**src/rtl/result_buffer.sv**
```systemverilog
// result_buffer: first-word-fall-through FIFO that sits after the dot-product
// adder. Each entry holds {addr, data}. The buffer never back-pressures the
// arithmetic pipeline: a result that arrives while full is dropped and the
// sticky overflow flag is raised.
module result_buffer #(
  parameter int DATA_WIDTH = 17,
  parameter int ADDR_WIDTH = 10,
  parameter int DEPTH      = 16
) (
  input  logic                    clk,
  input  logic                    rst,
  input  logic                    en,
  input  logic                    in_valid,
  input  logic [DATA_WIDTH-1:0]   in_data,
  input  logic [ADDR_WIDTH-1:0]   in_addr,
  output logic                    in_ready,
  output logic                    out_valid,
  output logic [DATA_WIDTH-1:0]   out_data,
  output logic [ADDR_WIDTH-1:0]   out_addr,
  input  logic                    out_ready,
  output logic [$clog2(DEPTH):0]  count,
  output logic                    full,
  output logic                    empty,
  output logic                    overflow
);

  localparam int PW = $clog2(DEPTH);
  localparam int CW = PW + 1;
  localparam int EW = ADDR_WIDTH + DATA_WIDTH;

  logic [EW-1:0] mem_q [DEPTH];
  logic [PW-1:0] wr_ptr_q, wr_ptr_d;
  logic [PW-1:0] rd_ptr_q, rd_ptr_d;
  logic [CW-1:0] count_q, count_d;
  logic          overflow_q, overflow_d;
  logic          push, pop;
  logic [EW-1:0] head;

  // Status and handshake are purely combinational from the registered count.
  assign full      = (count_q == CW'(DEPTH));
  assign empty     = (count_q == '0);
  assign in_ready  = en & ~full;
  assign out_valid = en & ~empty;
  assign push      = in_valid & in_ready;
  assign pop       = out_valid & out_ready;
  assign count     = count_q;
  assign overflow  = overflow_q;

  // Head entry falls through with no read latency; zeroed while empty so
  // stale storage never leaks onto the bus.
  assign head     = mem_q[rd_ptr_q];
  assign out_data = empty ? '0 : head[DATA_WIDTH-1:0];
  assign out_addr = empty ? '0 : head[EW-1:DATA_WIDTH];

  // Next-state for pointers, occupancy and the sticky drop flag. Pointers are
  // exactly log2(DEPTH) bits wide so increment wraps DEPTH-1 -> 0 for free.
  always_comb begin
    wr_ptr_d   = wr_ptr_q;
    rd_ptr_d   = rd_ptr_q;
    count_d    = count_q;
    overflow_d = overflow_q | (en & in_valid & full);
    if (push) wr_ptr_d = wr_ptr_q + PW'(1);
    if (pop)  rd_ptr_d = rd_ptr_q + PW'(1);
    case ({push, pop})
      2'b10:   count_d = count_q + CW'(1);
      2'b01:   count_d = count_q - CW'(1);
      default: count_d = count_q;
    endcase
  end

  // Control state; reset discards all entries logically at once.
  always_ff @(posedge clk or negedge rst) begin
    if (!rst) begin
      wr_ptr_q   <= '0;
      rd_ptr_q   <= '0;
      count_q    <= '0;
      overflow_q <= 1'b0;
    end else begin
      wr_ptr_q   <= wr_ptr_d;
      rd_ptr_q   <= rd_ptr_d;
      count_q    <= count_d;
      overflow_q <= overflow_d;
    end
  end

  // Storage is write-only on push and deliberately has no reset.
  always_ff @(posedge clk) begin
    if (push) mem_q[wr_ptr_q] <= {in_addr, in_data};
  end

endmodule

```
**config.mk**
```make
export PLATFORM = ihp-sg13g2
export DESIGN_NAME = result_buffer
export DESIGN_NICKNAME = d
export VERILOG_FILES = /design/src/rtl/result_buffer.sv
export SDC_FILE = /design/constraint.sdc
export NUM_CORES = 1
export LEC_CHECK = 0
export BUFFER_PORTS_ARGS = -buffer_cell sg13g2_buf_4
export CORE_MARGIN = 20
export CORE_UTILIZATION = 45
export CTS_BUF_LIST = sg13g2_buf_2 sg13g2_buf_4 sg13g2_buf_8
export CTS_CLUSTER_DIAMETER = 150
export DETAILED_ROUTE_END_ITERATION = 10
export GPL_TIMING_DRIVEN = 0
export PLACE_DENSITY = 0.74
export RECOVER_POWER = 50
export SETUP_SLACK_MARGIN = 0.15
export SYNTH_ARGS = -nofsm -noshare
export SYNTH_HDL_FRONTEND = slang
export SYNTH_SLANG_ARGS = --single-unit
```
**constraint.sdc**
```tcl
create_clock -name clk -period 2 [get_ports clk]
set_input_delay 0.1 -clock clk [delete_from_list [all_inputs] [get_ports clk]]
set_output_delay 0.1 -clock clk [all_outputs]
set_load 0.005 [all_outputs]
```
Word-level counts from Yosys, hierarchy flattened
Memories as Yosys holds them, arrays and structs flattened.
Index checks and enable logic that the tools add are counted.

operators by class
  bitwise gates (word level) = 9
  reduce and logical (&&, ||, !) cells = 2
  $add $sub $neg = 4
  multiplexer cells = 5
  equal/unequal tests = 3

operator list
  cell                   number
  $mux W17               1
  $mux W10               1
  $pmux W5 S2            1
  $add A4 B1 Y4 const B  2
  $and A1 B1 Y1          6
  $add A5 B1 Y5 const B  1
  $eq A5 B5 Y1 const B   1
  $logic_not A5 Y1       1
  $sub A5 B1 Y5 const B  1
  $eq A2 B1 Y1 const B   1
  $eq A2 B2 Y1 const B   1
  $mux W1                2
  $not A1 Y1             2
  $reduce_bool A2 Y1     1
  $or A1 B1 Y1           1

storage, ports and cells
  RAM bits = 432
  output and inout bits = 37
  bits of input ports = 32
  memories kept = 1
  bits in registers = 14

memories
  name   depth  width  rd ports  clocked after memory_dff  write ports  line  RTL
  mem_q  16     27     1         0                         1            31    logic [EW-1:0] mem_q [DEPTH];

Logic depth before layout (Yosys ltp)
Gate-level depths: netlist of the first run.

  depth after elaboration = 6
  gate-level depth with buffers = 10

Least setup slack after synthesis of the first run
OpenSTA, ideal clock, no wires.

  path kind = reg2reg
  start point = reg count_q[0], in the netlist count[0]
  end point = mem mem_q[15][10] (netlist name)
  slack = 670 ps
  clock period less this slack = 1330 ps
  required time = 1878 ps
  buffers on the path = 4
  arrival = 1208 ps
  library setup time = 122 ps
  cell stages (with the launch flop) = 10
  path through = dfrbpq_1 -> buf_16 -> nor4_2 -> a21oi_2 -> and3_2 -> buf_8 -> nand3_1 -> buf_8 -> buf_16 -> mux2_1

between the ends
  cells in the longest elaborated chain, start to end = 6

ends and longest elaborated chain
  element                        line  RTL
  from (decl)                    34    logic [CW-1:0] count_q, count_d;
  from (signal assigned)         81    count_q <= count_d;
  $eq A5 B5 Y1                   40    assign full = (count_q == CW'(DEPTH));
  $not A1 Y1                     42    assign in_ready = en & ~full;
  $and A1 B1 Y1                  42
  $and A1 B1 Y1                  44    assign push = in_valid & in_ready;
  $mux W1                        88    if (push) mem_q[wr_ptr_q] <= {in_addr, in_data};
  $mux W1 (implied by the code)  88
  to (decl)                      31

No other way between the ends.

Final worst setup path of the first run
  start point = reg count_q[0], in the netlist count[0]
  end point = mem mem_q[8][10] (netlist name)

Same word-level chain as after synthesis.

==> results.sh, run 1 <==
export IMPL_status="finished, final reports clean"
export IMPL_areaGrowthSynthToFinish_pct=19.6
export IMPL_n_antenna_cell=0
export IMPL_cts_tree="done"
export IMPL_timing_final_ws_setup_ps=122
export IMPL_fin_crit_sh=0.939
export IMPL_taps=0
export IMPL_preCtsSetupSlack_ps=-504
export IMPL_wirelength_metal2_um=39900
export IMPL_yosys_warns=1
export IMPL_clock_skew_ps=13.6
export IMPL_portBuffers=40
export IMPL_chipHeight_um=332
export IMPL_globalplace_congestion=0.496
export IMPL_rsz0062_at_grt="true"
export IMPL_start_util=0.458
export IMPL_layout_filler_cells=4145
export IMPL_placed_cells_incl_taps=1953
export IMPL_post_route_min_period_ps=1880
export IMPL_timing_worst_setup_path_type="reg2reg"
export IMPL_power_per_cell_area_mw_per_mm2=761
export IMPL_holdCritPathClass="in2reg"
export IMPL_drt_antenna_violating_nets=0
export IMPL_layout_area_seq_sq_mm=0.0218
export IMPL_detail_route_iter0_violations=532
export IMPL_critical_path_n_buffers_inverters=8
export IMPL_ys_types=37
export IMPL_metal4_length_um=1340
export IMPL_cpPeakStageDelay_ps=210
export IMPL_finalNonFillerCells=2043
export IMPL_die_area_sq_mm=0.110
export IMPL_num_nets_final=2076
export IMPL_synth_cells=1367
export IMPL_cts_path_max_buffers=3
export IMPL_irDropWorstVdd_mv=15.1
export IMPL_timing_final_hold_violations=0
export IMPL_core_region_area_sq_mm=0.0838
export IMPL_cts_buffers=65
export IMPL_cts_hold_buffers_added=0
export IMPL_cp_cell_sequence="buf_16 > buf_16 > nor4_2 > buf_1 > and2_1 > buf_4 > nor4_2 > nand2_1 > buf_1 > buf_4 > buf_8 > buf_4 > mux2_1"
export IMPL_post_synth_top_area_cell="sg13g2_dfrbpq_1"
export IMPL_dp_final_hpwl_um=58200
export IMPL_yosysTopAreaCellShare=0.569
export IMPL_max_freq_mhz=532
export IMPL_hold_slack_ps=51.5
export IMPL_fin_setup_tns_ps=0
export IMPL_clk_pin_slew_worst_paths_ps=30
export IMPL_wire_length_reported_by_the_detailed_router_um=77800
export IMPL_grt_overflow_total=0
export IMPL_ioPinCount=69
export IMPL_area_of_combinational_cells_with_multiple_inputs_sq_mm=0.0143
export IMPL_vias_after_detailed_routing=12300
export IMPL_cp_end_kind="flip-flop"
export IMPL_worstMarginPinSlew_ps=268
export IMPL_post_route_cell_area_sq_mm=0.0460
export IMPL_cap_viol_max_count=0
export IMPL_layout_drive_gt1_share=0.148
export IMPL_yosys_register_bits=446
export IMPL_ys_flop_type="sg13g2_dfrbpq_1"
export IMPL_routed_wire_length_per_instance_um=38.1
export IMPL_cts_sinks=446
export IMPL_dr_pass1_iters=4
export IMPL_drc=0
export IMPL_synth_sequential_area_ratio=0.569
export IMPL_critical_path_required_ps=2200
export IMPL_maximum_number_of_pins_on_one_net_before_global_route_repair=9
export IMPL_totalPowerFinal_mw=35.0
export IMPL_finalSetupViolCount=0
export IMPL_worstPathMaxFanout=8
export IMPL_final_max_slew_violation_count=0
export IMPL_root_buffer="sg13g2_buf_8"
export IMPL_h_tree_depth=3
export IMPL_die_width_um=332
export IMPL_avgSynthCellArea_sq_um=28.1
export IMPL_power_leakage_nw=2730
export IMPL_antenna_found_initial=0
export IMPL_grt_total_usage=0.0909
export IMPL_drv_fanout=0
export IMPL_metal3_layer_wire_length_in_the_routed_design_um=36500
export IMPL_worst_ep_arrival_time_ps=2080
export IMPL_startpoint_type="flip-flop"
export IMPL_finish_utilization=0.548
export IMPL_critPathTopFamily="buffers and inverters"
export IMPL_critical_path_slowest_cell="sg13g2_dfrbpq_1"
export IMPL_first_global_vias=13600
export IMPL_first_pass_grt_wire_length_um=113000
export IMPL_synthTopCellsByArea="sg13g2_dfrbpq_1 57%, sg13g2_mux2_1 21%, sg13g2_mux4_1 11%"
export IMPL_clk_insertion_delay_late_ps=330
export IMPL_placedInstanceArea_sq_mm=0.0430
export IMPL_critical_path_most_common_cell="sg13g2_buf_4"
export IMPL_detail_route_vias_per_cell=6.01
export IMPL_relSlewSlack=0.893
export IMPL_rows=76
export IMPL_post_synth_instance_area_sq_mm=0.0384
worst reg2reg max path: stages (launching register included):
cell	delay, ps
sg13g2_dfrbpq_1	210
sg13g2_buf_16	90
sg13g2_buf_16	70
sg13g2_nor4_2	160
sg13g2_buf_1	110
sg13g2_and2_1	90
sg13g2_buf_4	100
sg13g2_nor4_2	60
sg13g2_nand2_1	40
sg13g2_buf_1	140
sg13g2_buf_4	200
sg13g2_buf_8	110
sg13g2_buf_4	160
sg13g2_mux2_1	200
flip-flops by register name, indices dropped and copies added, names as in the netlist:
name and count:
mem_q 432, wr_ptr_q 4, overflow 1, rd_ptr_q 4, count 5
power breakdown:
group	total (mW)	internal (mW)	switching (mW)
Combinational	11.7	7.32	4.35
Sequential	18.7	17.4	1.30
Clock	4.61	2.40	2.21
Total	35.0	27.1	7.86
Yosys cell counts, drive strengths merged, types with 3 or more instances:
cell type and instances:
buf 161, mux4 108, nor3 6, inv 6, nor2 6, or2 3, dfrbpq 446, nor2b 30
o21ai 32, xor2 4, a21o 3, and2 5, nor4 3, a21oi 30, mux2 459, nand2 42
nand3 6, xnor2 7
cell type report:
type                       instances  share of cell area
clock buffer                      65              0.0334
buffer                           161              0.0522
inverter                           6            0.000987
sequential                       446               0.475
clock inverter                     1            0.000158
multi-input combinational        753               0.311
timing repair buffer             179              0.0589
tie                              432              0.0682
placed cells by master (no fill, tap or decap), drive strengths merged, types with 7 or more instances in the layout:
cell         instances
tiehi              432
dlygate4sd2         10
buf                395
nand2               42
dfrbpq             446
inv                  7
mux4               108
mux2               459
nor2b               30
xnor2                7
o21ai               32
a21oi               30
path summary, 6_finish.rpt:
check | from | to | slack (ps) | cells past startpoint
max | count[0]$_DFFE_PN0P_ | mem_q[8][10]$_DFFE_PP_ | 120 | 13
min | in_data[11] | mem_q[0][11]$_DFFE_PP_ | 50 | 2
max reg2reg | count[0]$_DFFE_PN0P_ | mem_q[8][10]$_DFFE_PP_ | 120 | 13
min reg2reg | overflow$_DFF_PN0_ | overflow$_DFF_PN0_ | 280 | 1
max in group asynchronous | rst | count[4]$_DFFE_PN0P_ | 1360 | 3
min in group asynchronous | rst | rd_ptr_q[0]$_DFFE_PN0P_ | 320 | 2
logic make-up after synthesis:
| logic type | Yosys count | synth area share |
|---|---|---|
| AO/OA/AOI/OAI | 68 | 0.0167 |
| XOR/XNOR | 11 | 0.00416 |
| buffers and inverters | 167 | 0.0606 |
| flip-flops | 446 | 0.569 |
| multiplexers | 567 | 0.324 |
| other | 1 | 0.000189 |
| AND/OR/NAND/NOR | 107 | 0.0254 |
layer usage:
metal,vias up,GRT usage,part of all wire
Metal3,135,0.155,0.47
Metal2,5770,0.212,0.51
Metal4,4,0.00115,0.017
Metal5,-,0.000492,0.0015
Metal1,6374,-,-
what timing repair did:
action                                  CTS  global route
pin swaps                                 8            14
resized for setup                       185            86
setup buffers                            13            11
endpoints found under the setup margin  393           231
hold endpoints to repair                  0             0
cloned                                    0             0
Power figures use the tool's default switching activity.
==> run 2, diff against run 1 <==
--- a/config.mk
+++ b/config.mk
@@ -6,13 +6,15 @@
 export NUM_CORES = 1
 export LEC_CHECK = 0
 export BUFFER_PORTS_ARGS = -buffer_cell sg13g2_buf_4
+export CELL_PAD_IN_SITES_DETAIL_PLACEMENT = 0
+export CELL_PAD_IN_SITES_GLOBAL_PLACEMENT = 2
 export CORE_MARGIN = 20
 export CORE_UTILIZATION = 45
 export CTS_BUF_LIST = sg13g2_buf_2 sg13g2_buf_4 sg13g2_buf_8
 export CTS_CLUSTER_DIAMETER = 150
 export DETAILED_ROUTE_END_ITERATION = 10
 export GPL_TIMING_DRIVEN = 0
-export PLACE_DENSITY = 0.74
+export PLACE_DENSITY = 0.88
 export RECOVER_POWER = 50
 export SETUP_SLACK_MARGIN = 0.15
 export SYNTH_ARGS = -nofsm -noshare
==> run 2 against run 1 <==
Against the previous run: via count down 2.4%; clock power about the same; sequential power about the same; first-iteration DRC count down 14%; final cell count down 0.15%; register-to-register slack worse by 30 ps; critical endpoint is now mem_q[11][19]$_DFFE_PP_; largest cell class unchanged.
==> results.sh, run 2 (synthesized netlist as in run 1, its figures left out) <==
export IMPL_critical_path_n_buffers_inverters=8
export IMPL_holdCritPathClass="in2reg"
export IMPL_post_route_min_period_ps=1910
export IMPL_timing_final_hold_violations=0
export IMPL_globalplace_congestion=0.492
export IMPL_startpoint_type="flip-flop"
export IMPL_cap_viol_max_count=0
export IMPL_critical_path_required_ps=2200
export IMPL_final_max_slew_violation_count=0
export IMPL_grt_overflow_total=0
export IMPL_wire_length_reported_by_the_detailed_router_um=77000
export IMPL_clk_insertion_delay_late_ps=320
export IMPL_layout_filler_cells=4205
export IMPL_vias_after_detailed_routing=12000
export IMPL_cp_cell_sequence="buf_16 > buf_16 > nor4_2 > buf_1 > a21oi_1 > and3_2 > buf_8 > nand2_1 > buf_1 > buf_8 > buf_16 > buf_4 > mux2_1"
export IMPL_finalNonFillerCells=2040
export IMPL_portBuffers=40
export IMPL_cts_sinks=446
export IMPL_routed_wire_length_per_instance_um=37.7
export IMPL_timing_final_ws_setup_ps=93.3
export IMPL_power_leakage_nw=2720
export IMPL_fin_crit_sh=0.953
export IMPL_fin_setup_tns_ps=0
export IMPL_drc=0
export IMPL_chipHeight_um=332
export IMPL_rsz0062_at_grt="true"
export IMPL_preCtsSetupSlack_ps=-494
export IMPL_cpPeakStageDelay_ps=200
export IMPL_worst_ep_arrival_time_ps=2100
export IMPL_ioPinCount=69
export IMPL_placed_cells_incl_taps=1953
export IMPL_cts_buffers=65
export IMPL_relSlewSlack=0.849
export IMPL_dr_pass1_iters=4
export IMPL_hold_slack_ps=57.6
export IMPL_maximum_number_of_pins_on_one_net_before_global_route_repair=9
export IMPL_finalSetupViolCount=0
export IMPL_worstPathMaxFanout=8
export IMPL_cp_end_kind="flip-flop"
export IMPL_largest_reg_flops=432
export IMPL_rows=76
export IMPL_mostFrequentLayoutCells="452 x sg13g2_mux2_1, 445 x sg13g2_dfrbpq_1, 432 x sg13g2_tiehi, 132 x sg13g2_buf_1, 128 x sg13g2_buf_8"
export IMPL_start_util=0.458
export IMPL_n_antenna_cell=0
export IMPL_critPathTopFamily="buffers and inverters"
export IMPL_drv_fanout=0
export IMPL_antenna_found_initial=0
export IMPL_cts_path_max_buffers=3
export IMPL_irDropWorstVdd_mv=12.9
export IMPL_clk_pin_slew_worst_paths_ps=30
export IMPL_clock_skew_ps=12.2
export IMPL_status="finished, final reports clean"
export IMPL_first_global_vias=13500
export IMPL_max_freq_mhz=524
export IMPL_areaGrowthSynthToFinish_pct=18.9
export IMPL_cts_tree="done"
export IMPL_layout_cells_most_common="sg13g2_mux2_1"
export IMPL_core_region_area_sq_mm=0.0838
export IMPL_post_route_cell_area_sq_mm=0.0457
export IMPL_cts_hold_buffers_added=0
export IMPL_root_buffer="sg13g2_buf_8"
export IMPL_detail_route_iter0_violations=457
export IMPL_h_tree_depth=3
export IMPL_detail_route_vias_per_cell=5.88
export IMPL_worstMarginPinSlew_ps=379
export IMPL_first_pass_grt_wire_length_um=112000
export IMPL_taps=0
export IMPL_layout_drive_gt1_share=0.142
export IMPL_critical_path_most_common_cell="sg13g2_buf_16"
export IMPL_power_per_cell_area_mw_per_mm2=758
export IMPL_die_area_sq_mm=0.110
export IMPL_critical_path_slowest_cell="sg13g2_dfrbpq_2"
export IMPL_max_flop_register="mem_q"
export IMPL_num_nets_final=2073
export IMPL_placedInstanceArea_sq_mm=0.0430
export IMPL_drt_antenna_violating_nets=0
export IMPL_grt_total_usage=0.0905
export IMPL_timing_worst_setup_path_type="reg2reg"
export IMPL_dp_final_hpwl_um=59500
export IMPL_die_width_um=332
[run 2: cell count changes in the layout (fill, tap and decap cells not counted), sizes merged]
cell | before | now
dlygate4sd2 | 10 | 8
buf | 395 | 394
[run 2: cell type report]
| type | count | area, sq um | area share |
|---|---|---|---|
| Timing Repair Buffer | 176 | 2530 | 0.0555 |
| Sequential cell | 446 | 21900 | 0.478 |
| Multi-Input combinational cell | 753 | 14200 | 0.312 |
| Clock buffer | 65 | 1530 | 0.0336 |
| Clock inverter | 1 | 7.26 | 0.000159 |
| Buffer | 161 | 2340 | 0.0512 |
| Tie cell | 432 | 3140 | 0.0686 |
| Inverter | 6 | 45.4 | 0.000993 |
[run 2: per-stage QoR]
stage               utilization  power [mW]
floorplan                     -        25.8
global placement          0.502        28.7
detailed placement        0.512        29.2
CTS                       0.544        34.7
global route              0.545        36.0
finish                    0.545        34.6
[run 2: worst paths after layout]
path                                 startpoint                      end  slack, ps  depth (start not counted)
max                        count[0]$_DFFE_PN0P_  mem_q[11][19]$_DFFE_PP_         90                         13
min in group asynchronous                   rst  rd_ptr_q[0]$_DFFE_PN0P_        310                          2
min reg2reg                  overflow$_DFF_PN0_       overflow$_DFF_PN0_        290                          1
min                                 in_data[11]   mem_q[2][11]$_DFFE_PP_         60                          2
max reg2reg                count[0]$_DFFE_PN0P_  mem_q[11][19]$_DFFE_PP_         90                         13
max in group asynchronous                   rst  wr_ptr_q[3]$_DFFE_PN0P_       1630                          2
[run 2: where the power goes]
| group | internal (mW) | switching, mW |
|---|---|---|
| registers | 17.4 | 1.27 |
| clock network | 2.40 | 2.22 |
| logic | 7.17 | 4.19 |
| total | 27.0 | 7.67 |
[run 2: repair_timing]
action                                  CTS  global route
pin swaps                                 7            10
setup buffers                            13             8
gates resized for setup                 195            46
endpoints found under the setup margin  407           243
cloned                                    0             0
[run 2: layer usage]
layer   track usage  vias to the layer above  routed length, um
Metal5            0                        -                  0
Metal4     0.000536                        0                549
Metal3        0.161                       54              37500
Metal2        0.204                     5573              39000
Metal1            -                     6361                  -
==> run 3, diff against run 2 <==
--- a/config.mk
+++ b/config.mk
@@ -16,7 +16,7 @@
 export GPL_TIMING_DRIVEN = 0
 export PLACE_DENSITY = 0.88
 export RECOVER_POWER = 50
-export SETUP_SLACK_MARGIN = 0.15
+export SETUP_SLACK_MARGIN = 0.05
 export SYNTH_ARGS = -nofsm -noshare
 export SYNTH_HDL_FRONTEND = slang
 export SYNTH_SLANG_ARGS = --single-unit
==> run 3 against run 2 <==
Against the previous run: sequential share of layout area increased by 0.42 points; global-route usage about the same; die area unchanged; register-to-register slack barely moved; critical path type unchanged; largest cell class unchanged; highest routed layer is now Metal5.
==> results.sh, run 3 (synthesized netlist as in run 1, its figures left out) <==
export IMPL_ioPinCount=69
export IMPL_routed_wire_length_per_instance_um=37.7
export IMPL_n_antenna_cell=0
export IMPL_status="finished, final reports clean"
export IMPL_die_area_sq_mm=0.110
export IMPL_placed_cells_incl_taps=1953
export IMPL_portBuffers=40
export IMPL_fin_crit_sh=0.949
export IMPL_critical_path_reg2reg_endpoint="mem_q[3][21]$_DFFE_PP_"
export IMPL_layout_drive_gt1_share=0.138
export IMPL_hold_slack_ps=60.0
export IMPL_wirelength_metal2_um=38700
export IMPL_fin_setup_tns_ps=0
export IMPL_holdCritPathClass="in2reg"
export IMPL_first_pass_grt_wire_length_um=111000
export IMPL_timing_final_hold_violations=0
export IMPL_cts_buffers=65
export IMPL_globalplace_congestion=0.492
export IMPL_maximum_number_of_pins_on_one_net_before_global_route_repair=9
export IMPL_cp_depth=12
export IMPL_worstPathMaxFanout=8
export IMPL_drt_antenna_violating_nets=0
export IMPL_reg2reg_slack_ps=100
export IMPL_rsz0062_at_grt="true"
export IMPL_placedInstanceArea_sq_mm=0.0430
export IMPL_worst_ep_arrival_time_ps=2090
export IMPL_cts_tree="done"
export IMPL_max_flop_register="mem_q"
export IMPL_post_route_min_period_ps=1900
export IMPL_rows=76
export IMPL_clock_skew_ps=13.0
export IMPL_cap_viol_max_count=0
export IMPL_critical_path_startpoint="count[1]$_DFFE_PN0P_"
export IMPL_cp_end_kind="flip-flop"
export IMPL_power_per_cell_area_mw_per_mm2=758
export IMPL_layout_filler_cells=4254
export IMPL_metal3_layer_wire_length_in_the_routed_design_um=37500
export IMPL_detail_route_vias_per_cell=5.87
export IMPL_setup_worst_path_end="mem_q[3][21]$_DFFE_PP_"
export IMPL_critPathTopFamily="buffers and inverters"
export IMPL_areaGrowthSynthToFinish_pct=17.9
export IMPL_cts_sinks=446
export IMPL_post_route_cell_area_sq_mm=0.0453
export IMPL_final_max_slew_violation_count=0
export IMPL_num_nets_final=2076
export IMPL_cp_cell_sequence="buf_8 > nor4_2 > buf_1 > a21oi_2 > and3_2 > buf_8 > nand2_2 > buf_1 > buf_4 > buf_16 > buf_2 > mux2_1"
export IMPL_layout_cells_most_common="sg13g2_mux2_1"
export IMPL_largest_reg_flops=432
export IMPL_ff2ff_path_depth=12
export IMPL_detail_route_iter0_violations=462
export IMPL_chipHeight_um=332
export IMPL_first_global_vias=13500
export IMPL_relSlewSlack=0.848
export IMPL_wire_length_reported_by_the_detailed_router_um=77000
export IMPL_start_util=0.458
export IMPL_finalSetupViolCount=0
export IMPL_grt_total_usage=0.0901
export IMPL_taps=0
export IMPL_cpPeakStageDelay_ps=210
export IMPL_h_tree_depth=3
export IMPL_worstMarginPinSlew_ps=382
export IMPL_timing_worst_setup_path_type="reg2reg"
export IMPL_metal4_length_um=672
export IMPL_core_region_area_sq_mm=0.0838
export IMPL_max_freq_mhz=527
export IMPL_vias_after_detailed_routing=12000
export IMPL_critical_path_slowest_cell="sg13g2_buf_4"
export IMPL_dr_pass1_iters=4
export IMPL_clk_pin_slew_worst_paths_ps=40
export IMPL_critical_path_n_buffers_inverters=7
export IMPL_mostFrequentLayoutCells="452 x sg13g2_mux2_1, 443 x sg13g2_dfrbpq_1, 432 x sg13g2_tiehi, 142 x sg13g2_buf_1, 124 x sg13g2_buf_8"
export IMPL_launch_instance_of_the_worst_register_to_register_path="count[1]$_DFFE_PN0P_"
export IMPL_drv_fanout=0
export IMPL_root_buffer="sg13g2_buf_8"
export IMPL_clk_insertion_delay_late_ps=320
export IMPL_die_width_um=332
export IMPL_dp_final_hpwl_um=59500
export IMPL_finalNonFillerCells=2043
export IMPL_critical_path_required_ps=2190
export IMPL_power_leakage_nw=2730
export IMPL_drc=0
export IMPL_antenna_found_initial=0
export IMPL_cts_path_max_buffers=3
export IMPL_startpoint_type="flip-flop"
export IMPL_grt_overflow_total=0
export IMPL_irDropWorstVdd_mv=13.3
-- run 3: changes by cell type in the layout (fill, tap and decap cells not counted), sizes merged --
cell         before  now
dlygate4sd2       8    7
buf             394  398
-- run 3: metal layers --
layer / up-vias / GRT usage / part of all wire
Metal1: 6360 / - / -
Metal2: 5556 / 0.201 / 0.50
Metal3: 73 / 0.161 / 0.49
Metal4: 5 / 0.000805 / 0.0087
Metal5: - / 0.000462 / 0.0014
-- run 3: final cells by class --
cell class	instances	area, sq um	area share
plain buffers	160	2240	0.0495
clock buffers	65	1530	0.0339
clock inverters	1	7.26	0.000160
inverters	6	45.4	0.00100
multi-input cells	753	14200	0.314
flip-flops and latches	446	21900	0.483
tie cells	432	3140	0.0692
repair buffers	180	2250	0.0496
-- run 3: repair_timing --
action	4_1_cts	5_1_grt
setup buffers	6	19
cloned	0	0
endpoints found under the setup margin	328	197
endpoints found under the hold margin	0	0
gates resized for setup	128	45
hold buffers	0	0
pin swaps	4	4
-- run 3: how the worst min path moves through the flow --
stage / from / endpoint / slack (ps) / cells after the start
floorplan: rst / count[0]$_DFFE_PN0P_ / 200 / 0
global placement: overflow$_DFF_PN0_ / overflow$_DFF_PN0_ / 270 / 1
detailed placement: overflow$_DFF_PN0_ / overflow$_DFF_PN0_ / 280 / 1
CTS: in_data[11] / mem_q[2][11]$_DFFE_PP_ / 20 / 2
global route: in_addr[8] / mem_q[12][25]$_DFFE_PP_ / 20 / 2
finish: in_data[11] / mem_q[2][11]$_DFFE_PP_ / 60 / 2
-- run 3: where the power goes --
| part | internal (mW) | switching [mW] | total (mW) |
|---|---|---|---|
| registers | 17.4 | 1.27 | 18.7 |
| logic | 6.93 | 4.13 | 11.1 |
| clock network | 2.40 | 2.21 | 4.61 |
| total | 26.7 | 7.61 | 34.3 |
-- run 3: stage by stage --
| stage | util | total power, mW | setup slack [ps] |
|---|---|---|---|
| global placement | 0.502 | 28.7 | 139 |
| detailed placement | 0.512 | 29.2 | -494 |
| CTS | 0.538 | 34.3 | 38.6 |
| finish | 0.540 | 34.3 | 101 |
| global route | 0.540 | 35.8 | 10.1 |
| floorplan | - | 25.8 | 670 |
